**src/rtl/jt5205_enc_if.sv**
```systemverilog
// Sample-in / code-out bus of the jt5205 ADPCM encoder.
// Handshake: a sample moves on a clk edge where cen=1, din_valid=1 and
// din_ready=1 (flush and restart low). The source holds din/din_valid
// until then. code_valid and dout_valid are single-clk pulses with no
// back-pressure.
interface jt5205_enc_if;
   logic [11:0] din;
   logic        din_valid;
   logic        din_ready;
   logic        flush;
   logic [3:0]  code;
   logic        code_valid;
   logic [11:0] pred;
   logic [5:0]  idx;
   logic [7:0]  dout;
   logic        dout_valid;

   modport master (
      output din, din_valid, flush,
      input  din_ready, code, code_valid, pred, idx, dout, dout_valid
   );

   modport slave (
      input  din, din_valid, flush,
      output din_ready, code, code_valid, pred, idx, dout, dout_valid
   );
endinterface

```
**src/rtl/jt5205_enc.sv**
```systemverilog
// OKI/MSM5205-compatible 4-bit ADPCM encoder. One code bit is resolved
// per cen edge (B2, B1, B0), then the predictor and step index are updated
// exactly as a non-interpolating jt5205 decoder would. Codes are packed in
// pairs into bytes in PCM-ROM order.
module jt5205_enc #(
   parameter bit PACK_HI_FIRST = 1'b1,
   parameter int INIT_IDX      = 0
) (
   input  logic        clk,
   input  logic        rst,
   input  logic        cen,
   input  logic        restart,
   jt5205_enc_if.slave bus,
   output logic [2:0]  state_dbg
);
   localparam logic [2:0] S_IDLE = 3'd0;
   localparam logic [2:0] S_B2   = 3'd1;
   localparam logic [2:0] S_B1   = 3'd2;
   localparam logic [2:0] S_B0   = 3'd3;
   localparam logic [2:0] S_UPD  = 3'd4;
   localparam logic [5:0] IDX0   = 6'(INIT_IDX);

   function automatic logic [10:0] step_of(input logic [5:0] i);
      case (i)
         6'd0:  return 11'd16;   6'd1:  return 11'd17;   6'd2:  return 11'd19;
         6'd3:  return 11'd21;   6'd4:  return 11'd23;   6'd5:  return 11'd25;
         6'd6:  return 11'd28;   6'd7:  return 11'd31;   6'd8:  return 11'd34;
         6'd9:  return 11'd37;   6'd10: return 11'd41;   6'd11: return 11'd45;
         6'd12: return 11'd50;   6'd13: return 11'd55;   6'd14: return 11'd60;
         6'd15: return 11'd66;   6'd16: return 11'd73;   6'd17: return 11'd80;
         6'd18: return 11'd88;   6'd19: return 11'd97;   6'd20: return 11'd107;
         6'd21: return 11'd118;  6'd22: return 11'd130;  6'd23: return 11'd143;
         6'd24: return 11'd157;  6'd25: return 11'd173;  6'd26: return 11'd190;
         6'd27: return 11'd209;  6'd28: return 11'd230;  6'd29: return 11'd253;
         6'd30: return 11'd279;  6'd31: return 11'd307;  6'd32: return 11'd337;
         6'd33: return 11'd371;  6'd34: return 11'd408;  6'd35: return 11'd449;
         6'd36: return 11'd494;  6'd37: return 11'd544;  6'd38: return 11'd598;
         6'd39: return 11'd658;  6'd40: return 11'd724;  6'd41: return 11'd796;
         6'd42: return 11'd876;  6'd43: return 11'd963;  6'd44: return 11'd1060;
         6'd45: return 11'd1166; 6'd46: return 11'd1282; 6'd47: return 11'd1411;
         default: return 11'd1552;
      endcase
   endfunction

   // Places the earlier code in the slot the decoder reads first.
   function automatic logic [7:0] pack(input logic [3:0] first, input logic [3:0] second);
      return PACK_HI_FIRST ? {first, second} : {second, first};
   endfunction

   logic [2:0]  state_q, state_d;
   logic        sign_q, sign_d;
   logic [11:0] d_q, d_d;
   logic [10:0] st_q, st_d;
   logic [11:0] vp_q, vp_d;
   logic [2:0]  cb_q, cb_d;
   logic [11:0] pred_q, pred_d;
   logic [5:0]  idx_q, idx_d;
   logic [3:0]  code_q, code_d;
   logic        code_valid_q, code_valid_d;
   logic [7:0]  dout_q, dout_d;
   logic        dout_valid_q, dout_valid_d;
   logic        phase_q, phase_d;
   logic [3:0]  first_q, first_d;

   logic signed [12:0] diff;
   logic [11:0]        mag;
   logic [10:0]        st_sel;
   logic [11:0]        st_full, st_half, st_quarter;
   logic signed [13:0] pred_sum;
   logic signed [7:0]  adj;
   logic signed [7:0]  idx_sum;
   logic [3:0]         code_new;

   // Next-state logic: successive-approximation FSM, predictor update and packing.
   always_comb begin
      state_d      = state_q;
      sign_d       = sign_q;
      d_d          = d_q;
      st_d         = st_q;
      vp_d         = vp_q;
      cb_d         = cb_q;
      pred_d       = pred_q;
      idx_d        = idx_q;
      code_d       = code_q;
      code_valid_d = 1'b0;
      dout_d       = dout_q;
      dout_valid_d = 1'b0;
      phase_d      = phase_q;
      first_d      = first_q;

      diff       = $signed({bus.din[11], bus.din}) - $signed({pred_q[11], pred_q});
      mag        = diff[12] ? 12'(-diff) : diff[11:0];
      st_sel     = step_of(idx_q);
      st_full    = {1'b0, st_q};
      st_half    = {2'b00, st_q[10:1]};
      st_quarter = {3'b000, st_q[10:2]};
      code_new   = {sign_q, cb_q};

      // 14 bits hold pred +/- 2910 without wrapping before saturation.
      pred_sum = sign_q ? $signed({{2{pred_q[11]}}, pred_q}) - $signed({2'b00, vp_q})
                        : $signed({{2{pred_q[11]}}, pred_q}) + $signed({2'b00, vp_q});
      adj      = cb_q[2] ? $signed({5'd0, cb_q[1:0], 1'b0}) + 8'sd2 : -8'sd1;
      idx_sum  = $signed({2'b00, idx_q}) + adj;

      if (cen) begin
         case (state_q)
            S_IDLE: begin
               if (bus.flush && phase_q) begin
                  dout_d       = pack(first_q, 4'h0);
                  dout_valid_d = 1'b1;
                  phase_d      = 1'b0;
               end else if (bus.din_valid) begin
                  sign_d  = diff[12];
                  d_d     = mag;
                  st_d    = st_sel;
                  vp_d    = {4'd0, st_sel[10:3]};
                  cb_d    = 3'd0;
                  state_d = S_B2;
               end
            end
            S_B2: begin
               if (d_q >= st_full) begin
                  cb_d[2] = 1'b1;
                  d_d     = d_q - st_full;
                  vp_d    = vp_q + st_full;
               end
               state_d = S_B1;
            end
            S_B1: begin
               if (d_q >= st_half) begin
                  cb_d[1] = 1'b1;
                  d_d     = d_q - st_half;
                  vp_d    = vp_q + st_half;
               end
               state_d = S_B0;
            end
            S_B0: begin
               if (d_q >= st_quarter) begin
                  cb_d[0] = 1'b1;
                  vp_d    = vp_q + st_quarter;
               end
               state_d = S_UPD;
            end
            S_UPD: begin
               if (pred_sum > 14'sd2047)       pred_d = 12'h7ff;
               else if (pred_sum < -14'sd2048) pred_d = 12'h800;
               else                            pred_d = pred_sum[11:0];
               if (idx_sum < 8'sd0)        idx_d = 6'd0;
               else if (idx_sum > 8'sd48)  idx_d = 6'd48;
               else                        idx_d = idx_sum[5:0];
               code_d       = code_new;
               code_valid_d = 1'b1;
               if (phase_q) begin
                  dout_d       = pack(first_q, code_new);
                  dout_valid_d = 1'b1;
               end else begin
                  first_d = code_new;
               end
               phase_d = ~phase_q;
               state_d = S_IDLE;
            end
            default: state_d = S_IDLE;
         endcase
      end

      // Soft reset wins over any in-flight work, with or without cen.
      if (restart) begin
         state_d      = S_IDLE;
         pred_d       = 12'd0;
         idx_d        = IDX0;
         phase_d      = 1'b0;
         first_d      = first_q;
         code_d       = code_q;
         code_valid_d = 1'b0;
         dout_d       = dout_q;
         dout_valid_d = 1'b0;
      end
   end

   // State and datapath registers.
   always_ff @(posedge clk or posedge rst) begin
      if (rst) begin
         state_q      <= S_IDLE;
         sign_q       <= 1'b0;
         d_q          <= 12'd0;
         st_q         <= 11'd0;
         vp_q         <= 12'd0;
         cb_q         <= 3'd0;
         pred_q       <= 12'd0;
         idx_q        <= IDX0;
         code_q       <= 4'd0;
         code_valid_q <= 1'b0;
         dout_q       <= 8'd0;
         dout_valid_q <= 1'b0;
         phase_q      <= 1'b0;
         first_q      <= 4'd0;
      end else begin
         state_q      <= state_d;
         sign_q       <= sign_d;
         d_q          <= d_d;
         st_q         <= st_d;
         vp_q         <= vp_d;
         cb_q         <= cb_d;
         pred_q       <= pred_d;
         idx_q        <= idx_d;
         code_q       <= code_d;
         code_valid_q <= code_valid_d;
         dout_q       <= dout_d;
         dout_valid_q <= dout_valid_d;
         phase_q      <= phase_d;
         first_q      <= first_d;
      end
   end

   assign bus.din_ready  = (state_q == S_IDLE);
   assign bus.code       = code_q;
   assign bus.code_valid = code_valid_q;
   assign bus.pred       = pred_q;
   assign bus.idx        = idx_q;
   assign bus.dout       = dout_q;
   assign bus.dout_valid = dout_valid_q;
   assign state_dbg      = state_q;
endmodule

```
**src/flat_wrapper.sv**
```systemverilog
// flat-port wrapper written by rule: the top's interface ports become plain ports
module jt5205_enc_flat 
#(
   parameter bit PACK_HI_FIRST = 1'b1,
   parameter int INIT_IDX      = 0
)
  (clk, rst, cen, restart, state_dbg, bus_din, bus_din_valid, bus_flush, bus_din_ready, bus_code, bus_code_valid, bus_pred, bus_idx, bus_dout, bus_dout_valid);
  jt5205_enc_if bus_i ();
  input  logic clk;
  input  logic rst;
  input  logic cen;
  input  logic restart;
  output logic [2:0] state_dbg;
  input wire logic [$bits(bus_i.din)-1:0] bus_din;
  input wire logic [$bits(bus_i.din_valid)-1:0] bus_din_valid;
  input wire logic [$bits(bus_i.flush)-1:0] bus_flush;
  output wire logic [$bits(bus_i.din_ready)-1:0] bus_din_ready;
  output wire logic [$bits(bus_i.code)-1:0] bus_code;
  output wire logic [$bits(bus_i.code_valid)-1:0] bus_code_valid;
  output wire logic [$bits(bus_i.pred)-1:0] bus_pred;
  output wire logic [$bits(bus_i.idx)-1:0] bus_idx;
  output wire logic [$bits(bus_i.dout)-1:0] bus_dout;
  output wire logic [$bits(bus_i.dout_valid)-1:0] bus_dout_valid;
  assign bus_i.din = bus_din;
  assign bus_i.din_valid = bus_din_valid;
  assign bus_i.flush = bus_flush;
  assign bus_din_ready = bus_i.din_ready;
  assign bus_code = bus_i.code;
  assign bus_code_valid = bus_i.code_valid;
  assign bus_pred = bus_i.pred;
  assign bus_idx = bus_i.idx;
  assign bus_dout = bus_i.dout;
  assign bus_dout_valid = bus_i.dout_valid;
  jt5205_enc #(.PACK_HI_FIRST(PACK_HI_FIRST), .INIT_IDX(INIT_IDX)) u_core (.clk(clk), .rst(rst), .cen(cen), .restart(restart), .bus(bus_i), .state_dbg(state_dbg));
endmodule
```
**config.mk**
```make
export PLATFORM = ihp-sg13g2
export DESIGN_NAME = jt5205_enc_flat
export DESIGN_NICKNAME = d
export VERILOG_FILES = /design/src/rtl/jt5205_enc_if.sv /design/src/rtl/jt5205_enc.sv /design/src/flat_wrapper.sv
export SDC_FILE = /design/constraint.sdc
export NUM_CORES = 1
export LEC_CHECK = 0
export BUFFER_PORTS_ARGS = -buffer_cell sg13g2_buf_2
export CORE_UTILIZATION = 55
export DETAILED_ROUTE_END_ITERATION = 12
export PLACE_DENSITY = 0.88
export SYNTH_ARGS = -nofsm -noshare
export SYNTH_HDL_FRONTEND = slang
export SYNTH_SLANG_ARGS = --single-unit
export TNS_END_PERCENT = 1
```
**constraint.sdc**
```tcl
create_clock -name clk -period 2.32 [get_ports clk]
set_input_delay 0.464 -clock clk [delete_from_list [all_inputs] [get_ports clk]]
set_output_delay 0.464 -clock clk [all_outputs]
set_load 0.1 [all_outputs]
```
# [Yosys cells after proc, flatten, opt, wreduce, memory -nomap -nowiden]
# Memories as Yosys holds them, arrays and structs flattened.
# Index checks and enable logic that the tools add are counted.
[word_totals] word_cells=127 ram_bits=0 in_bits=18 latch_bits=0 memories=1 output_inout_bits=36 register_bits=79 rom_bits=704
[op_classes] n_shift=0 eq_ne=14 muxes=52 n_mul=0 div_mod_pow=0 n_reduce_logical=23 n_bitwise=3 add_sub_neg=11 n_lt_le_gt_ge=7
[mem_list] name="(name not given)" words=64 word_bits=11 read_ports=1 rd_clocked_by_memory_dff=0 wr=0 line="jt5205_enc.sv:24" source="case (i)"
[op_table] operator="$mux 12" n=15
[op_table] operator="$pmux 12 s4" n=1
[op_table] operator="$pmux 12 s3" n=1
[op_table] operator="$mux 6" n=5
[op_table] operator="$mux 8" n=3
[op_table] operator="$reduce_and 5->1" n=4
[op_table] operator="$mux 3" n=6
[op_table] operator="$pmux 8 s2" n=1
[op_table] operator="$add 12x13->14" n=1
[op_table] operator="$gt 14x12->1 const B" n=1
[op_table] operator="$lt 14x12->1 const B" n=1
[op_table] operator="$mux 14" n=1
[op_table] operator="$sub 12x13->14" n=1
[op_table] operator="$mux 1" n=13
[op_table] operator="$sub 12x12->13" n=1
[op_table] operator="$add 12x10->12" n=1
[op_table] operator="$add 12x11->12" n=1
[op_table] operator="$add 12x9->12" n=1
[op_table] operator="$ge 12x10->1" n=1
[op_table] operator="$ge 12x11->1" n=1
[op_table] operator="$ge 12x9->1" n=1
[op_table] operator="$neg 12->12" n=1
[op_table] operator="$pmux 3 s4" n=1
[op_table] operator="$reduce_bool 2->1" n=6
[op_table] operator="other kinds (24)" n=41

# [Depth between registers and ports, before layout]
# Gate-level depths: netlist (run 1).
[depth] depth_word=9 ltp_mapped=19

# [Least setup slack after synthesis (run 1)]
# No wires, ideal clock.
[synth_path] path_kind="register to register" start="register u_core.pred_q[1], in the netlist u_core.bus.pred[1]" end="register u_core.d_q[2]" t_arrival_ns=2.417 path_buffers=2 path_slack_ns=-0.225 path_stages_with_launch=16 t_required_ns=2.192 setup_time_ns=0.128 cell_sequence="dfrbpq_1 > buf_1 > nand2b_1 > a221oi_1 > o21ai_1 > nor2b_1 > a21o_1 > a221oi_1 > o21ai_1 > a221oi_1 > a21o_1 > a21o_1 > buf_2 > mux2_1 > xnor2_1 > o21ai_1"
[synth_via] elab_chain_cells=6
[synth_rtl] item="start: declaration" line="jt5205_enc.sv:56" source="logic [11:0] pred_q, pred_d;"
[synth_rtl] item="start signal: assignment" line="jt5205_enc.sv:204" source="pred_q <= pred_d;"
[synth_rtl] item="$sub 12x12->13 (*)" line="jt5205_enc.sv:91" source="diff = $signed({bus.din[11], bus.din}) - $signed({pred_q[11], pred_q});"
[synth_rtl] item="$neg 12->12" line="jt5205_enc.sv:92" source="mag = diff[12] ? 12'(-diff) : diff[11:0];"
[synth_rtl] item="$mux 12 (*)" line="jt5205_enc.sv:92"
[synth_rtl] item="$mux 12 (*)" line="jt5205_enc.sv:112" source="end else if (bus.din_valid) begin"
[synth_rtl] item="$mux 12 (*)" line="jt5205_enc.sv:108" source="if (bus.flush && phase_q) begin"
[synth_rtl] item="$pmux 12 s3 (*)" line="jt5205_enc.sv:106" source="case (state_q)"
[synth_rtl] item="end signal: assignment" line="jt5205_enc.sv:185" source="d_q <= 12'd0;"
[synth_rtl] item="end signal: assignment" line="jt5205_enc.sv:200" source="d_q <= d_d;"
[synth_rtl] item="end: declaration" line="jt5205_enc.sv:52" source="logic [11:0] d_q, d_d;"
# Mark *: on every way between the ends. The rest lies on a longest branch, timed or not. The select of a mux whose other input is x is not followed.
# A chain may end at the register's enable or synchronous reset.

# [Worst setup path in the final report (run 1)]
[layout_path] start="register u_core.vp_q[0]" end="register u_core.pred_q[11], in the netlist u_core.bus.pred[11]"
[layout_via] elab_chain_cells=8 elab_cells_between_ends=10 cone_classes="add/sub: 2; order compare: 2; mux: 6"
[layout_rtl] item="start: declaration" line="jt5205_enc.sv:54" source="logic [11:0] vp_q, vp_d;"
[layout_rtl] item="start signal: assignment" line="jt5205_enc.sv:202" source="vp_q <= vp_d;"
[layout_rtl] item="$add 12x13->14 or $sub 12x13->14 (tied branches)" line="jt5205_enc.sv:101, jt5205_enc.sv:100"
[layout_rtl] item="$mux 14 (*)" line="jt5205_enc.sv:100" source="pred_sum = sign_q ? $signed({{2{pred_q[11]}}, pred_q}) - $signed({2'b00, vp_q})"
[layout_rtl] item="$lt 14x12->1" line="jt5205_enc.sv:146" source="else if (pred_sum < -14'sd2048) pred_d = 12'h800;"
[layout_rtl] item="$mux 12" line="jt5205_enc.sv:146"
[layout_rtl] item="$mux 12 (*)" line="jt5205_enc.sv:145" source="if (pred_sum > 14'sd2047) pred_d = 12'h7ff;"
[layout_rtl] item="$mux 12 (*)" line="jt5205_enc.sv:106"
[layout_rtl] item="$mux 12 (*)" line="jt5205_enc.sv:105" source="if (cen) begin"
[layout_rtl] item="$mux 12 (*)" line="jt5205_enc.sv:167" source="if (restart) begin"
# Marks and branches as above.

==> report_table.html, run 1 <==
<table>
<tr><th>Metric</th><th>Value</th></tr>
<tr><th colspan="2">STA</th></tr>
<tr><td>Tightest Pin Transition</td><td>0.4393 ns</td></tr>
<tr><td>Final-layout worst hold slack</td><td>0.2843 ns</td></tr>
<tr><td>Worst setup margin</td><td>-0.2783 ns</td></tr>
<tr><td>Number of setup violations in the final report</td><td>12</td></tr>
<tr><td>Sum of negative setup slack</td><td>-2.609 ns</td></tr>
<tr><td>Final worst clock skew</td><td>0.005373 ns</td></tr>
<tr><td>Hold Vio Cnt, Final</td><td>0</td></tr>
<tr><td>Pins over their fanout limit</td><td>1</td></tr>
<tr><td>Period minus WS final</td><td>2.598 ns</td></tr>
<tr><td>Crit share post-route</td><td>112.0%</td></tr>
<tr><td>Setup repair after global routing missed its margin</td><td>yes</td></tr>
<tr><td>Number of pins exceeding their max-slew limit in the final report</td><td>0</td></tr>
<tr><td>Tightest slew margin relative to the limit</td><td>82.48%</td></tr>
<tr><td>Timing-limited maximum frequency</td><td>0.3849 GHz</td></tr>
<tr><th colspan="2">Setup path</th></tr>
<tr><td>Delay of the slowest cell on the worst path</td><td>0.24 ns</td></tr>
<tr><td>Worst Path Arrival</td><td>2.77 ns</td></tr>
<tr><td>Combined buffer and inverter count along the critical path</td><td>6</td></tr>
<tr><td>Setup Crit Path Kind</td><td>flop to flop</td></tr>
<tr><td>Crit. End Element</td><td>flop</td></tr>
<tr><td>Critical path fanouts, max</td><td>5</td></tr>
<tr><td>Top delay family on crit path</td><td>compound AO/OA/AOI/OAI gates</td></tr>
<tr><td>CP most frequent cell</td><td>sg13g2_o21ai_1</td></tr>
<tr><td>Critical-path cell list</td><td>buf_8, buf_1, nor2b_2, o21ai_1, nand4_1, buf_1, nand4_1, buf_2, o21ai_1, a221oi_1, buf_2, nand3b_1, nand3_1, a221oi_1, buf_2, nand2b_1, a22oi_1, o21ai_1, o21ai_1</td></tr>
<tr><td>Required time of the worst setup path</td><td>2.49 ns</td></tr>
<tr><td>CP max stage cell</td><td>sg13g2_a221oi_1</td></tr>
<tr><td>CP startpoint kind</td><td>flop</td></tr>
<tr><th colspan="2">Synthesis</th></tr>
<tr><td>Cell type with the largest total area after synthesis</td><td>sg13g2_dfrbpq_1</td></tr>
<tr><td>Portion of the post-synthesis area used by sequential elements</td><td>26.36%</td></tr>
<tr><td>Dominant synthesized flop cell</td><td>sg13g2_dfrbpq_1</td></tr>
<tr><td>Synth top cells by count</td><td>178 x sg13g2_o21ai_1, 109 x sg13g2_nand2_1, 103 x sg13g2_nor2_1, 94 x sg13g2_buf_1, 79 x sg13g2_dfrbpq_1</td></tr>
<tr><td>Cell types occupying the most area after synthesis</td><td>sg13g2_dfrbpq_1 26%, sg13g2_o21ai_1 11%, sg13g2_xnor2_1 5.7%</td></tr>
<tr><td>Warning count from the yosys run</td><td>1</td></tr>
<tr><td>Gate count after technology mapping</td><td>1203</td></tr>
<tr><td>Avg Cell Area, Syn</td><td>12.21 sq um</td></tr>
<tr><td>Fraction of synthesized cell area taken by the top area cell type</td><td>26.36%</td></tr>
<tr><td>Most used standard cell by instance count after synthesis</td><td>sg13g2_o21ai_1</td></tr>
<tr><td>Number of flip-flops and latches in the synthesized netlist</td><td>79</td></tr>
<tr><td>Synthesized net count</td><td>1221</td></tr>
<tr><td>Post-Synthesis Cell Area</td><td>0.01468 sq mm</td></tr>
<tr><td>Yosys cell types</td><td>37</td></tr>
<tr><th colspan="2">Status</th></tr>
<tr><td>Failing checks</td><td>max-fanout violations, negative setup slack</td></tr>
<tr><td>Outcome</td><td>finished, violations left</td></tr>
<tr><th colspan="2">Floorplan</th></tr>
<tr><td>Die boundary height</td><td>198.4 um</td></tr>
<tr><td>Die Footprint</td><td>0.03936 sq mm</td></tr>
<tr><td>Top-level port count</td><td>54</td></tr>
<tr><td>Effective utilization at floorplan</td><td>56.84%</td></tr>
<tr><td>Tapcell count</td><td>0</td></tr>
<tr><td>Placement Rows</td><td>42</td></tr>
<tr><td>Floorplan core area</td><td>0.02583 sq mm</td></tr>
<tr><td>Width of the die</td><td>198.4 um</td></tr>
<tr><th colspan="2">Min path</th></tr>
<tr><td>HP Class</td><td>flop to flop</td></tr>
<tr><th colspan="2">Clocking</th></tr>
<tr><td>Number of buffers created by CTS</td><td>17</td></tr>
<tr><td>Bufs on Longest Clock Path</td><td>2</td></tr>
<tr><td>CTS clock-pin slew for the worst setup and hold paths</td><td>0.03 ns</td></tr>
<tr><td>H-tree Lvls</td><td>4</td></tr>
<tr><td>Insertion delay of the later-clocked pin in the worst-skew pair</td><td>0.30 ns</td></tr>
<tr><td>Sink Count</td><td>79</td></tr>
<tr><td>Clock root buffer master</td><td>sg13g2_buf_8</td></tr>
<tr><td>CTS tree</td><td>built</td></tr>
<tr><th colspan="2">Detailed routing</th></tr>
<tr><td>Detailed Routing Iterations Pass 1</td><td>5</td></tr>
<tr><td>Post-DR vias/cell</td><td>6.838</td></tr>
<tr><td>Count of routing violations after the opening detailed-route iteration</td><td>998</td></tr>
<tr><td>Wirelength per Cell</td><td>25.56 um</td></tr>
<tr><td>Final routed DRC violation total</td><td>0</td></tr>
<tr><td>Overall routed net length</td><td>36090 um</td></tr>
<tr><td>Total via count after detailed routing</td><td>9655</td></tr>
<tr><td>Count of nets left with antenna violations after detail routing</td><td>0</td></tr>
<tr><th colspan="2">Cells and area</th></tr>
<tr><td>Proportion of layout cells with a drive suffix above 1</td><td>9.915%</td></tr>
<tr><td>Area taken by multi-input logic gates</td><td>0.009453 sq mm</td></tr>
<tr><td>Final antenna diode count</td><td>0</td></tr>
<tr><td>Total Nets Final</td><td>1431</td></tr>
<tr><td>Fill cell instance count of the final layout</td><td>1289</td></tr>
<tr><td>Final standard cell count with taps included and fillers excluded</td><td>1412</td></tr>
<tr><td>Synthesis-to-layout area growth</td><td>15.33%</td></tr>
<tr><td>FF+latch area</td><td>0.003883 sq mm</td></tr>
<tr><td>Design area</td><td>0.01694 sq mm</td></tr>
<tr><th colspan="2">Pwr</th></tr>
<tr><td>Power per cell area</td><td>398.2 mW/mm^2</td></tr>
<tr><td>Design Power</td><td>6743 uW</td></tr>
<tr><td>Maximum vdd drop</td><td>7.420 mV</td></tr>
<tr><td>Leakage</td><td>0.6654 uW</td></tr>
<tr><th colspan="2">Placed design</th></tr>
<tr><td>Post-DP HPWL</td><td>25730 um</td></tr>
<tr><td>Port Buffer Count</td><td>53</td></tr>
<tr><td>GP Congestion</td><td>0.5076</td></tr>
<tr><td># placed instances</td><td>1311</td></tr>
<tr><td>Placement Cell Area</td><td>0.01541 sq mm</td></tr>
<tr><th colspan="2">GRT</th></tr>
<tr><td>Wire length of the first global-routing pass</td><td>56870 um</td></tr>
<tr><td>Largest net degree at the start of global routing</td><td>17</td></tr>
<tr><td>Tot GR Track Use</td><td>12.10%</td></tr>
<tr><td>Grt ovf</td><td>0</td></tr>
<tr><td>Number of antenna violations at the first check in global routing</td><td>0</td></tr>
<tr><td>Number of global-route vias before repair</td><td>8899</td></tr>
<tr><th colspan="2">Job</th></tr>
<tr><td>Number of maximum-capacitance constraint violations</td><td>0</td></tr>
</table>
## tightest hold or removal path: cells and delay by family, from the launching register on
kind	cells	cell delay, ns
and+or+nand+nor	1	0.04
DFF	1	0.17
AOI/OAI and AO/OA	1	0.04
## path summary, 6_finish.rpt
| kind | end | slack [ns] | start | depth (start not counted) |
|---|---|---|---|---|
| setup / recovery | u_core.bus.pred[11] | -0.28 | u_core.vp_q[0] | 19 |
| hold / removal | u_core.bus.code[0] | 0.28 | u_core.bus.code[0] | 2 |
| setup reg to reg | u_core.bus.pred[11] | -0.28 | u_core.vp_q[0] | 19 |
| hold reg to reg | u_core.bus.code[0] | 0.28 | u_core.bus.code[0] | 2 |
| max in group asynchronous | u_core.bus.dout_valid | 1.17 | rst | 5 |
| min in group asynchronous | u_core.bus.code[1] | 0.58 | rst | 2 |
## state kept, by name, indices dropped and copies added (netlist names), 4 cells and up
register         flops
u_core.bus.code      4
u_core.bus.dout      8
u_core.bus.idx       6
u_core.bus.pred     12
u_core.d_q          12
u_core.first_q       4
u_core.st_q         11
u_core.vp_q         12
## cell type report
class / instances / area share [%]
clock buffers: 17 / 4.425
clock inverters: 1 / 0.03214
inverters: 61 / 2.003
flip-flops and latches: 79 / 22.93
multi-input cells: 943 / 55.82
repair buffers: 311 / 14.80
## through the flow
step                utilization (%)  setup slack, ns
floorplan                         -          -0.1604
global placement              59.66         -0.06610
detailed placement            59.66          -0.1630
CTS                           64.81         -0.02515
global route                  65.56          -0.4475
finish                        65.56          -0.2783
## power breakdown
group / internal [uW] / switching, uW
Sequential: 2130 / 198
Clock: 1030 / 462
Combinational: 1180 / 1750
## timing repair
item                                    CTS  global route
gates resized for setup                  13            31
hold endpoints to repair                  0             0
hold buffers                              0             0
setup buffers                            73            21
endpoints found under the setup margin   19            38
pin swaps                                16            32
gates cloned                              0             0
## logic make-up (layout without fill, tap and decap cells)
group / after synthesis / count (layout) / synth area share (%)
simple gates: 502 / 502 / 29.93
compound gates: 331 / 331 / 22.16
buf+inv: 181 / 390 / 9.837
flops: 79 / 79 / 26.36
xor+xnor: 76 / 76 / 7.514
mux: 34 / 34 / 4.202
## cell usage in the layout (no fill, tap or decap), types with 2 or more instances in the layout
cell type,synthesis,layout
sg13g2_buf_1,94,225
sg13g2_nand4_1,17,17
sg13g2_and4_1,3,2
sg13g2_nor2b_2,0,3
sg13g2_nor2b_1,42,39
sg13g2_a21o_1,16,15
sg13g2_a221oi_1,18,18
sg13g2_buf_8,6,7
sg13g2_o21ai_1,178,178
sg13g2_buf_16,2,16
sg13g2_and2_1,17,17
sg13g2_and3_1,9,8
sg13g2_a21oi_2,2,6
sg13g2_inv_1,60,60
sg13g2_nor2_1,103,102
sg13g2_nor4_2,1,2
sg13g2_dfrbpq_1,79,72
sg13g2_nand2b_1,54,53
sg13g2_xnor2_1,58,58
sg13g2_nor4_1,14,13
sg13g2_buf_2,12,79
sg13g2_nor3_1,41,38
sg13g2_nor3_2,0,3
sg13g2_or3_2,2,2
sg13g2_dfrbpq_2,0,7
sg13g2_nand2_1,109,108
sg13g2_or2_1,12,12
sg13g2_nand3b_1,16,16
sg13g2_nor2_2,3,4
sg13g2_nand3_1,51,51
sg13g2_mux2_1,34,33
sg13g2_xor2_1,18,18
sg13g2_or3_1,5,5
sg13g2_a22oi_1,47,47
sg13g2_a21oi_1,70,66
## per-layer routing
metal / track usage [%] / wire length, um / up-vias
Metal5: 0 / 93 / -
Metal4: 1.327 / 3810 / 11
Metal3: 17.27 / 14700 / 660
Metal2: 31.48 / 17480 / 4359
Metal1: - / - / 4625
No activity file was read; power rests on OpenSTA's default activity.
==> inputs of run 2 (changes only) <==
--- a/config.mk
+++ b/config.mk
@@ -12,4 +12,3 @@
 export SYNTH_ARGS = -nofsm -noshare
 export SYNTH_HDL_FRONTEND = slang
 export SYNTH_SLANG_ARGS = --single-unit
-export TNS_END_PERCENT = 1
==> run 2 against run 1 <==
  * The run still ends with max-fanout violations, negative setup slack unresolved
  * Design area fell by 0.41%
  * Final cell count is 2.5% lower
  * Critical endpoint unchanged
  * Core utilization shrank 0.27 points
  * Sequential cell count unchanged
  * Highest routed layer unchanged
  * Via count decreased by 0.74%
  * Routed wire length is 1.6% lower
  * Global-route usage shrank 0.80 points
  * First-iteration DRC count fell by 9.0%
  * Sequential share of layout area grew 0.14 points
==> report_table.html, run 2 (same netlist as run 1, synthesis figures left out) <==
<table>
<tr><th>Metric</th><th>Value</th></tr>
<tr><th colspan="2">Cells and area</th></tr>
<tr><td>Proportion of layout cells with a drive suffix above 1</td><td>12.27% (was 9.915%)</td></tr>
<tr><td>Final standard cell count with taps included and fillers excluded</td><td>1377 (was 1412)</td></tr>
<tr><td>Final antenna diode count</td><td>0 (unchanged)</td></tr>
<tr><td>Synthesis-to-layout area growth</td><td>14.86% (was 15.33%)</td></tr>
<tr><td>Design area</td><td>0.01687 sq mm (was 0.01694 sq mm)</td></tr>
<tr><td>Total Nets Final</td><td>1396 (was 1431)</td></tr>
<tr><td>Fill cell instance count of the final layout</td><td>1280 (was 1289)</td></tr>
<tr><td>Commonest cells after routing, fill and taps aside</td><td>178 x sg13g2_o21ai_1, 178 x sg13g2_buf_1, 109 x sg13g2_nand2_1 (was 225 x sg13g2_buf_1, 178 x sg13g2_o21ai_1, 108 x sg13g2_nand2_1)</td></tr>
<tr><th colspan="2">Clocking</th></tr>
<tr><td>Sink Count</td><td>79 (unchanged)</td></tr>
<tr><td>CTS tree</td><td>built (unchanged)</td></tr>
<tr><td>Clock root buffer master</td><td>sg13g2_buf_8 (unchanged)</td></tr>
<tr><td>Number of buffers created by CTS</td><td>17 (unchanged)</td></tr>
<tr><td>Hold bufs inserted after CTS</td><td>0 (unchanged)</td></tr>
<tr><td>CTS clock-pin slew for the worst setup and hold paths</td><td>0.03 ns (about the same)</td></tr>
<tr><td>H-tree Lvls</td><td>4 (unchanged)</td></tr>
<tr><td>Bufs on Longest Clock Path</td><td>2 (unchanged)</td></tr>
<tr><td>Insertion delay of the later-clocked pin in the worst-skew pair</td><td>0.30 ns (about the same)</td></tr>
<tr><th colspan="2">Setup path</th></tr>
<tr><td>Setup Crit Path Kind</td><td>flop to flop (unchanged)</td></tr>
<tr><td>Crit. End Element</td><td>flop (unchanged)</td></tr>
<tr><td>Critical-path cell list</td><td>nor4_2, buf_2, a21oi_2, xnor2_1, buf_2, nor3_2, o21ai_1, a221oi_1, nand3b_1, nand3_1, a221oi_1, buf_2, nand2b_1, a22oi_1, o21ai_1, o21ai_1 (was buf_8, buf_1, nor2b_2, o21ai_1, nand4_1, buf_1, nand4_1, buf_2, o21ai_1, a221oi_1, buf_2, nand3b_1, nand3_1, a221oi_1, buf_2, nand2b_1, a22oi_1, o21ai_1, o21ai_1)</td></tr>
<tr><td>Delay of the slowest cell on the worst path</td><td>0.25 ns (was 0.24 ns)</td></tr>
<tr><td>Required time of the worst setup path</td><td>2.50 ns (was 2.49 ns)</td></tr>
<tr><td>CP startpoint kind</td><td>flop (unchanged)</td></tr>
<tr><td>Worst Path Arrival</td><td>2.68 ns (was 2.77 ns)</td></tr>
<tr><td>Combined buffer and inverter count along the critical path</td><td>3 (was 6)</td></tr>
<tr><td>Critical path fanouts, max</td><td>4 (was 5)</td></tr>
<tr><td>Top delay family on crit path</td><td>compound AO/OA/AOI/OAI gates (unchanged)</td></tr>
<tr><td>CP max stage cell</td><td>sg13g2_a221oi_1 (unchanged)</td></tr>
<tr><th colspan="2">Detailed routing</th></tr>
<tr><td>Post-DR vias/cell</td><td>6.960 (was 6.838)</td></tr>
<tr><td>Total via count after detailed routing</td><td>9584 (was 9655)</td></tr>
<tr><td>Count of nets left with antenna violations after detail routing</td><td>0 (unchanged)</td></tr>
<tr><td>Final routed DRC violation total</td><td>0 (unchanged)</td></tr>
<tr><td>Detailed Routing Iterations Pass 1</td><td>5 (unchanged)</td></tr>
<tr><td>Count of routing violations after the opening detailed-route iteration</td><td>908 (was 998)</td></tr>
<tr><td>Overall routed net length</td><td>35520 um (was 36090 um)</td></tr>
<tr><td>Wirelength per Cell</td><td>25.80 um (was 25.56 um)</td></tr>
<tr><th colspan="2">STA</th></tr>
<tr><td>Period minus WS final</td><td>2.496 ns (was 2.598 ns)</td></tr>
<tr><td>Final-layout worst hold slack</td><td>0.2848 ns (was 0.2843 ns)</td></tr>
<tr><td>Hold Vio Cnt, Final</td><td>0 (unchanged)</td></tr>
<tr><td>Crit share post-route</td><td>107.6% (was 112.0%)</td></tr>
<tr><td>Tightest Pin Transition</td><td>0.4290 ns (was 0.4393 ns)</td></tr>
<tr><td>Number of pins exceeding their max-slew limit in the final report</td><td>0 (unchanged)</td></tr>
<tr><td>Pins over their fanout limit</td><td>1 (unchanged)</td></tr>
<tr><td>Final worst clock skew</td><td>0.007130 ns (was 0.005373 ns)</td></tr>
<tr><td>Worst setup margin</td><td>-0.1765 ns (was -0.2783 ns)</td></tr>
<tr><td>Setup repair after global routing missed its margin</td><td>yes (unchanged)</td></tr>
<tr><td>Timing-limited maximum frequency</td><td>0.4006 GHz (was 0.3849 GHz)</td></tr>
<tr><td>Number of setup violations in the final report</td><td>23 (was 12)</td></tr>
<tr><td>Tightest slew margin relative to the limit</td><td>82.89% (was 82.48%)</td></tr>
<tr><th colspan="2">Placed design</th></tr>
<tr><td>Port Buffer Count</td><td>53 (unchanged)</td></tr>
<tr><td>Placement Cell Area</td><td>0.01544 sq mm (was 0.01541 sq mm)</td></tr>
<tr><td># placed instances</td><td>1314 (was 1311)</td></tr>
<tr><td>GP Congestion</td><td>0.4997 (was 0.5076)</td></tr>
<tr><td>Post-DP HPWL</td><td>26330 um (was 25730 um)</td></tr>
<tr><th colspan="2">Pwr</th></tr>
<tr><td>Power per cell area</td><td>394.6 mW/mm^2 (was 398.2 mW/mm^2)</td></tr>
<tr><td>Power share of the sequential group</td><td>34.9% (was 34.5%)</td></tr>
<tr><td>Clock network fraction of design power</td><td>22.4% (was 22.2%)</td></tr>
<tr><td>Combinational cell fraction of total power</td><td>42.7% (was 43.4%)</td></tr>
<tr><td>Maximum vdd drop</td><td>8.466 mV (was 7.420 mV)</td></tr>
<tr><td>Internal power consumption</td><td>4292 uW (was 4335 uW)</td></tr>
<tr><td>Switching Fraction</td><td>35.51% (was 35.71%)</td></tr>
<tr><td>Leakage</td><td>0.6749 uW (was 0.6654 uW)</td></tr>
<tr><td>Switching pwr</td><td>2364 uW (was 2408 uW)</td></tr>
<tr><th colspan="2">Floorplan</th></tr>
<tr><td>Floorplan core area</td><td>0.02583 sq mm (unchanged)</td></tr>
<tr><td>Die Footprint</td><td>0.03936 sq mm (unchanged)</td></tr>
<tr><td>Placement Rows</td><td>42 (unchanged)</td></tr>
<tr><td>Die boundary height</td><td>198.4 um (unchanged)</td></tr>
<tr><td>Effective utilization at floorplan</td><td>56.84% (unchanged)</td></tr>
<tr><td>Tapcell count</td><td>0 (unchanged)</td></tr>
<tr><td>Top-level port count</td><td>54 (unchanged)</td></tr>
<tr><td>Width of the die</td><td>198.4 um (unchanged)</td></tr>
<tr><th colspan="2">Status</th></tr>
<tr><td>Failing checks</td><td>max-fanout violations, negative setup slack (unchanged)</td></tr>
<tr><td>Outcome</td><td>finished, violations left (unchanged)</td></tr>
<tr><th colspan="2">GRT</th></tr>
<tr><td>Grt ovf</td><td>0 (unchanged)</td></tr>
<tr><td>Largest net degree at the start of global routing</td><td>17 (unchanged)</td></tr>
<tr><td>Number of global-route vias before repair</td><td>8497 (was 8899)</td></tr>
<tr><td>Tot GR Track Use</td><td>11.30% (was 12.10%)</td></tr>
<tr><td>Number of antenna violations at the first check in global routing</td><td>0 (unchanged)</td></tr>
<tr><td>Wire length of the first global-routing pass</td><td>53680 um (was 56870 um)</td></tr>
<tr><th colspan="2">Min path</th></tr>
<tr><td>HP Class</td><td>flop to flop (unchanged)</td></tr>
<tr><th colspan="2">Job</th></tr>
<tr><td>Number of maximum-capacitance constraint violations</td><td>0 (unchanged)</td></tr>
</table>
## run 2: final timing paths
| kind | startpoint | to | slack (ns) | depth (start not counted) |
|---|---|---|---|---|
| worst min-delay path | u_core.bus.code[1] | u_core.bus.code[1] | 0.28 | 2 |
| worst max-delay path | u_core.vp_q[3] | u_core.bus.pred[11] | -0.18 | 16 |
| worst max register to register | u_core.vp_q[3] | u_core.bus.pred[11] | -0.18 | 16 |
| max in group asynchronous | rst | u_core.st_q[0] | 1.23 | 4 |
| min in group asynchronous | rst | u_core.bus.idx[0] | 0.55 | 2 |
| worst min register to register | u_core.bus.code[1] | u_core.bus.code[1] | 0.28 | 2 |
## run 2: routing by layer
layer | track usage, % | routed length, um | share of wire [%] | up-vias
Metal5 | 0 | 136 | 0.38 | -
Metal3 | 16.37 | 14240 | 40 | 676
Metal2 | 29.96 | 17600 | 50 | 4357
Metal1 | - | - | - | 4537
Metal4 | 0.3824 | 3546 | 10 | 14
## run 2: per-stage QoR
stage | worst slack [ns] | total power (uW) | util (%) | TNS [ns]
after global placement | -0.06949 | 4825 | 59.76 | -0.4030
final | -0.1765 | 6656 | 65.29 | -2.321
after CTS | 0.002798 | 6429 | 63.01 | 0
after detailed placement | -0.2069 | 4914 | 59.76 | -2.080
after floorplan | -0.1597 | 4354 | - | -2.057
after global routing | -0.3341 | 6989 | 65.29 | -5.027
## run 2: final cells by class
cell class	count	area, sq um	share of cell area [%]
clock buffers	17	749.3	4.443
inverters	61	337.5	2.001
clock inverters	1	5.443	0.03227
repair buffers	276	2371	14.06
flip-flops and latches	79	3890	23.06
multi-input cells	943	9513	56.40
## run 2: worst register-to-register path, stage delays in order, from the launching register on
cell,delay [ns]
sg13g2_dfrbpq_2,0.20
sg13g2_nor4_2,0.21
sg13g2_buf_2,0.14
sg13g2_a21oi_2,0.07
sg13g2_xnor2_1,0.18
sg13g2_buf_2,0.13
sg13g2_nor3_2,0.09
sg13g2_o21ai_1,0.10
sg13g2_a221oi_1,0.21
sg13g2_nand3b_1,0.12
sg13g2_nand3_1,0.16
sg13g2_a221oi_1,0.25
sg13g2_buf_2,0.14
sg13g2_nand2b_1,0.09
sg13g2_a22oi_1,0.11
sg13g2_o21ai_1,0.12
sg13g2_o21ai_1,0.06
## run 2: what timing repair did
| action | CTS | global route |
|---|---|---|
| setup buffers | 6 | 39 |
| gates resized for setup | 6 | 64 |
| pin swaps | 7 | 50 |
| setup endpoints to repair | 23 | 38 |
| cloned | 0 | 0 |
## run 2: power groups by stage
| stage | Sequential, uW | Clock [uW] | Combinational [uW] |
|---|---|---|---|
| floorplan | 2290 | 0 | 2070 |
| global placement | 2310 | 0 | 2510 |
| detailed placement | 2320 | 0 | 2590 |
| CTS | 2310 | 1500 | 2620 |
| global route | 2350 | 1550 | 3080 |
| finish | 2330 | 1490 | 2840 |
==> inputs of run 3 (changes only) <==
--- a/config.mk
+++ b/config.mk
@@ -6,6 +6,7 @@
 export NUM_CORES = 1
 export LEC_CHECK = 0
 export BUFFER_PORTS_ARGS = -buffer_cell sg13g2_buf_2
+export CORE_MARGIN = 20
 export CORE_UTILIZATION = 55
 export DETAILED_ROUTE_END_ITERATION = 12
 export PLACE_DENSITY = 0.88
==> run 3 against run 2 <==
  * Core utilization is 0.89 points lower
  * Maximum frequency is 10% lower
  * The flow still finishes with violations (max-fanout violations, negative setup slack)
  * Highest routed layer unchanged
  * Register-to-register slack worse by 0.28 ns
  * Largest cell class unchanged
  * Worst hold slack worse by 0.0056 ns
  * Via count hardly changed
==> report_table.html, run 3 (same netlist as run 1, synthesis figures left out) <==
<table>
<tr><th>Metric</th><th>Value</th></tr>
<tr><th colspan="2">Setup path</th></tr>
<tr><td>Setup Crit Path Kind</td><td>flop to flop (unchanged)</td></tr>
<tr><td>Critical-path cell list</td><td>nor4_2, buf_2, a21oi_2, xnor2_1, buf_1, nor2_2, a221oi_1, nand3_1, o21ai_1, and3_1, a221oi_1, nor2_2, buf_2, nor2_1, o21ai_1, nand3_1 (was nor4_2, buf_2, a21oi_2, xnor2_1, buf_2, nor3_2, o21ai_1, a221oi_1, nand3b_1, nand3_1, a221oi_1, buf_2, nand2b_1, a22oi_1, o21ai_1, o21ai_1)</td></tr>
<tr><td>Delay of the slowest cell on the worst path</td><td>0.24 ns (was 0.25 ns)</td></tr>
<tr><td>Crit. End Element</td><td>flop (unchanged)</td></tr>
<tr><td>Critical path fanouts, max</td><td>6 (was 4)</td></tr>
<tr><td>CP startpoint kind</td><td>flop (unchanged)</td></tr>
<tr><td>Worst Path Arrival</td><td>2.92 ns (was 2.68 ns)</td></tr>
<tr><td>Minimum setup slack among reg-to-reg paths</td><td>-0.46 ns (was -0.18 ns)</td></tr>
<tr><td>Required time of the worst setup path</td><td>2.46 ns (was 2.50 ns)</td></tr>
<tr><td>Length in cells of the worst reg-to-reg path</td><td>16 (unchanged)</td></tr>
<tr><td>CP max stage cell</td><td>sg13g2_xnor2_1 (was sg13g2_a221oi_1)</td></tr>
<tr><th colspan="2">Clocking</th></tr>
<tr><td>CTS clock-pin slew for the worst setup and hold paths</td><td>0.03 ns (about the same)</td></tr>
<tr><td>Number of buffers created by CTS</td><td>17 (unchanged)</td></tr>
<tr><td>Clock root buffer master</td><td>sg13g2_buf_8 (unchanged)</td></tr>
<tr><td>CTS tree</td><td>built (unchanged)</td></tr>
<tr><td>H-tree Lvls</td><td>4 (unchanged)</td></tr>
<tr><td>Bufs on Longest Clock Path</td><td>2 (unchanged)</td></tr>
<tr><td>Sink Count</td><td>79 (unchanged)</td></tr>
<tr><td>Insertion delay of the later-clocked pin in the worst-skew pair</td><td>0.29 ns (was 0.30 ns)</td></tr>
<tr><td>Hold bufs inserted after CTS</td><td>0 (unchanged)</td></tr>
<tr><th colspan="2">STA</th></tr>
<tr><td>Final-layout worst hold slack</td><td>0.2792 ns (was 0.2848 ns)</td></tr>
<tr><td>Setup repair after global routing missed its margin</td><td>yes (unchanged)</td></tr>
<tr><td>Final worst clock skew</td><td>0.004074 ns (was 0.007130 ns)</td></tr>
<tr><td>Tightest slew margin relative to the limit</td><td>78.80% (was 82.89%)</td></tr>
<tr><td>Crit share post-route</td><td>119.7% (was 107.6%)</td></tr>
<tr><td>Tightest Pin Transition</td><td>0.5317 ns (was 0.4290 ns)</td></tr>
<tr><td>Pins over their fanout limit</td><td>1 (unchanged)</td></tr>
<tr><td>Number of setup violations in the final report</td><td>22 (was 23)</td></tr>
<tr><td>Period minus WS final</td><td>2.776 ns (was 2.496 ns)</td></tr>
<tr><td>Hold Vio Cnt, Final</td><td>0 (unchanged)</td></tr>
<tr><td>Worst setup margin</td><td>-0.4560 ns (was -0.1765 ns)</td></tr>
<tr><td>Timing-limited maximum frequency</td><td>0.3602 GHz (was 0.4006 GHz)</td></tr>
<tr><td>Number of pins exceeding their max-slew limit in the final report</td><td>0 (unchanged)</td></tr>
<tr><th colspan="2">GRT</th></tr>
<tr><td>Largest net degree at the start of global routing</td><td>17 (unchanged)</td></tr>
<tr><td>Number of antenna violations at the first check in global routing</td><td>0 (unchanged)</td></tr>
<tr><td>Number of global-route vias before repair</td><td>8293 (was 8497)</td></tr>
<tr><td>Grt ovf</td><td>0 (unchanged)</td></tr>
<tr><td>Wire length of the first global-routing pass</td><td>53320 um (was 53680 um)</td></tr>
<tr><td>Tot GR Track Use</td><td>10.66% (was 11.30%)</td></tr>
<tr><th colspan="2">Detailed routing</th></tr>
<tr><td>Count of nets left with antenna violations after detail routing</td><td>0 (unchanged)</td></tr>
<tr><td>Routed Metal3 length</td><td>14140 um (was 14240 um)</td></tr>
<tr><td>Post-DR vias/cell</td><td>6.999 (was 6.960)</td></tr>
<tr><td>Total via count after detailed routing</td><td>9588 (was 9584)</td></tr>
<tr><td>Wl on Metal2</td><td>17820 um (was 17600 um)</td></tr>
<tr><td>Overall routed net length</td><td>36520 um (was 35520 um)</td></tr>
<tr><td>Detailed Routing Iterations Pass 1</td><td>5 (unchanged)</td></tr>
<tr><td>Metal4 wire length</td><td>4454 um (was 3546 um)</td></tr>
<tr><td>Final routed DRC violation total</td><td>0 (unchanged)</td></tr>
<tr><td>Wirelength per Cell</td><td>26.65 um (was 25.80 um)</td></tr>
<tr><td>Count of routing violations after the opening detailed-route iteration</td><td>941 (was 908)</td></tr>
<tr><th colspan="2">Min path</th></tr>
<tr><td>Worst hold path depth</td><td>2 (unchanged)</td></tr>
<tr><td>HP Class</td><td>flop to flop (unchanged)</td></tr>
<tr><th colspan="2">Floorplan</th></tr>
<tr><td>Effective utilization at floorplan</td><td>56.67% (was 56.84%)</td></tr>
<tr><td>Top-level port count</td><td>54 (unchanged)</td></tr>
<tr><td>Die Footprint</td><td>0.04137 sq mm (was 0.03936 sq mm)</td></tr>
<tr><td>Placement Rows</td><td>42 (unchanged)</td></tr>
<tr><td>Tapcell count</td><td>0 (unchanged)</td></tr>
<tr><td>Die boundary height</td><td>203.4 um (was 198.4 um)</td></tr>
<tr><td>Floorplan core area</td><td>0.02591 sq mm (was 0.02583 sq mm)</td></tr>
<tr><td>Width of the die</td><td>203.4 um (was 198.4 um)</td></tr>
<tr><th colspan="2">Cells and area</th></tr>
<tr><td>Area taken by multi-input logic gates</td><td>0.009498 sq mm (was 0.009513 sq mm)</td></tr>
<tr><td>Total Nets Final</td><td>1389 (was 1396)</td></tr>
<tr><td>Proportion of layout cells with a drive suffix above 1</td><td>10.95% (was 12.27%)</td></tr>
<tr><td>Final antenna diode count</td><td>0 (unchanged)</td></tr>
<tr><td>Synthesis-to-layout area growth</td><td>13.63% (was 14.86%)</td></tr>
<tr><td>Commonest cells after routing, fill and taps aside</td><td>187 x sg13g2_buf_1, 178 x sg13g2_o21ai_1, 108 x sg13g2_nand2_1 (was 178 x sg13g2_o21ai_1, 178 x sg13g2_buf_1, 109 x sg13g2_nand2_1)</td></tr>
<tr><td>Core utilization of the finished layout</td><td>64.40% (was 65.29%)</td></tr>
<tr><td>Fill cell instance count of the final layout</td><td>1309 (was 1280)</td></tr>
<tr><td>FF+latch area</td><td>0.003888 sq mm (was 0.003890 sq mm)</td></tr>
<tr><td>Commonest non-fill, non-tap cell in the layout</td><td>sg13g2_buf_1</td></tr>
<tr><th colspan="2">Placed design</th></tr>
<tr><td>Port Buffer Count</td><td>53 (unchanged)</td></tr>
<tr><td>Post-DP HPWL</td><td>26400 um (was 26330 um)</td></tr>
<tr><td>GP Congestion</td><td>0.5051 (was 0.4997)</td></tr>
<tr><th colspan="2">Pwr</th></tr>
<tr><td>Power share of the sequential group</td><td>35.0% (was 34.9%)</td></tr>
<tr><td>Internal power consumption</td><td>4265 uW (was 4292 uW)</td></tr>
<tr><td>Switching Fraction</td><td>35.87% (was 35.51%)</td></tr>
<tr><td>Switching pwr</td><td>2385 uW (was 2364 uW)</td></tr>
<tr><td>Design Power</td><td>6651 uW (was 6656 uW)</td></tr>
<tr><td>Maximum vdd drop</td><td>8.084 mV (was 8.466 mV)</td></tr>
<tr><td>Clock network fraction of design power</td><td>22.4% (about the same)</td></tr>
<tr><td>Power per cell area</td><td>398.6 mW/mm^2 (was 394.6 mW/mm^2)</td></tr>
<tr><td>Combinational cell fraction of total power</td><td>42.6% (was 42.7%)</td></tr>
<tr><td>Leakage</td><td>0.6847 uW (was 0.6749 uW)</td></tr>
<tr><th colspan="2">Status</th></tr>
<tr><td>Outcome</td><td>finished, violations left (unchanged)</td></tr>
<tr><td>Failing checks</td><td>max-fanout violations, negative setup slack (unchanged)</td></tr>
<tr><th colspan="2">Job</th></tr>
<tr><td>Number of maximum-capacitance constraint violations</td><td>0 (unchanged)</td></tr>
</table>
-- run 3: cell types whose count changed in the layout (fill, tap and decap cells not counted), moves of 2 or more --
cell,delta
sg13g2_nor2b_2,-3
sg13g2_nor2_2,+4
sg13g2_buf_1,+9
sg13g2_nand2b_2,-2
sg13g2_nor2_1,-4
sg13g2_buf_8,-5
sg13g2_nand2b_1,+2
sg13g2_buf_2,-9
sg13g2_buf_4,-2
sg13g2_nor2b_1,+3
-- run 3: final timing paths --
kind	from	end
min in group asynchronous	rst	u_core.bus.code_valid
max in group asynchronous	rst	u_core.bus.pred[4]
worst max register to register	u_core.vp_q[1]	u_core.bus.pred[4]
worst min register to register	u_core.bus.code[1]	u_core.bus.code[1]
worst max-delay path	u_core.vp_q[1]	u_core.bus.pred[4]
worst min-delay path	u_core.bus.code[1]	u_core.bus.code[1]
-- run 3: cell type report --
type | instances | share of cell area (%)
Clock buffer | 17 | 4.491
Clock inverter | 1 | 0.03262
Inverter | 61 | 2.012
Multi-Input combinational cell | 943 | 56.93
Sequential cell | 79 | 23.30
Timing Repair Buffer | 269 | 13.23
-- run 3: power groups by stage --
stage | Combinational [uW] | Sequential, uW | Clock [uW]
3_3_place_gp | 2480 | 2320 | 0
3_5_place_dp | 2560 | 2320 | 0
4_1_cts | 2620 | 2310 | 1490
2_1_floorplan | 2070 | 2290 | 0
5_1_grt | 3070 | 2350 | 1540
6_report | 2830 | 2330 | 1490
-- run 3: critical path: cells and delay by family, from the launching register on --
| kind | cells | cell delay [ns] |
|---|---|---|
| buf+inv | 3 | 0.43 |
| compound gates | 5 | 0.74 |
| simple gates | 7 | 1.04 |
| flops | 1 | 0.20 |
| xor+xnor | 1 | 0.24 |
-- run 3: metal layers --
metal   up-vias  track usage, %  part of all wire, %
Metal4       22          0.5309                   12
Metal2     4294           28.67                   49
Metal1     4527               -                    -
Metal5        -               0                 0.26
Metal3      745           15.07                   39
-- run 3: per-stage QoR --
step | worst slack [ns] | setup TNS [ns] | instances | area, sq um
floorplan | -0.1597 | -2.057 | 1203 | 14770
global placement | -0.07318 | -0.4135 | 1303 | 15340
detailed placement | -0.1703 | -2.421 | 1303 | 15340
CTS | 0.002652 | 0 | 1336 | 16230
global route | -0.4723 | -6.014 | 1370 | 16690
finish | -0.4560 | -4.087 | 1370 | 16690
-- run 3: what timing repair did --
action | CTS | global route
gates resized for setup | 9 | 51
setup endpoints to repair | 21 | 38
pin swaps | 12 | 49
setup buffers | 15 | 35
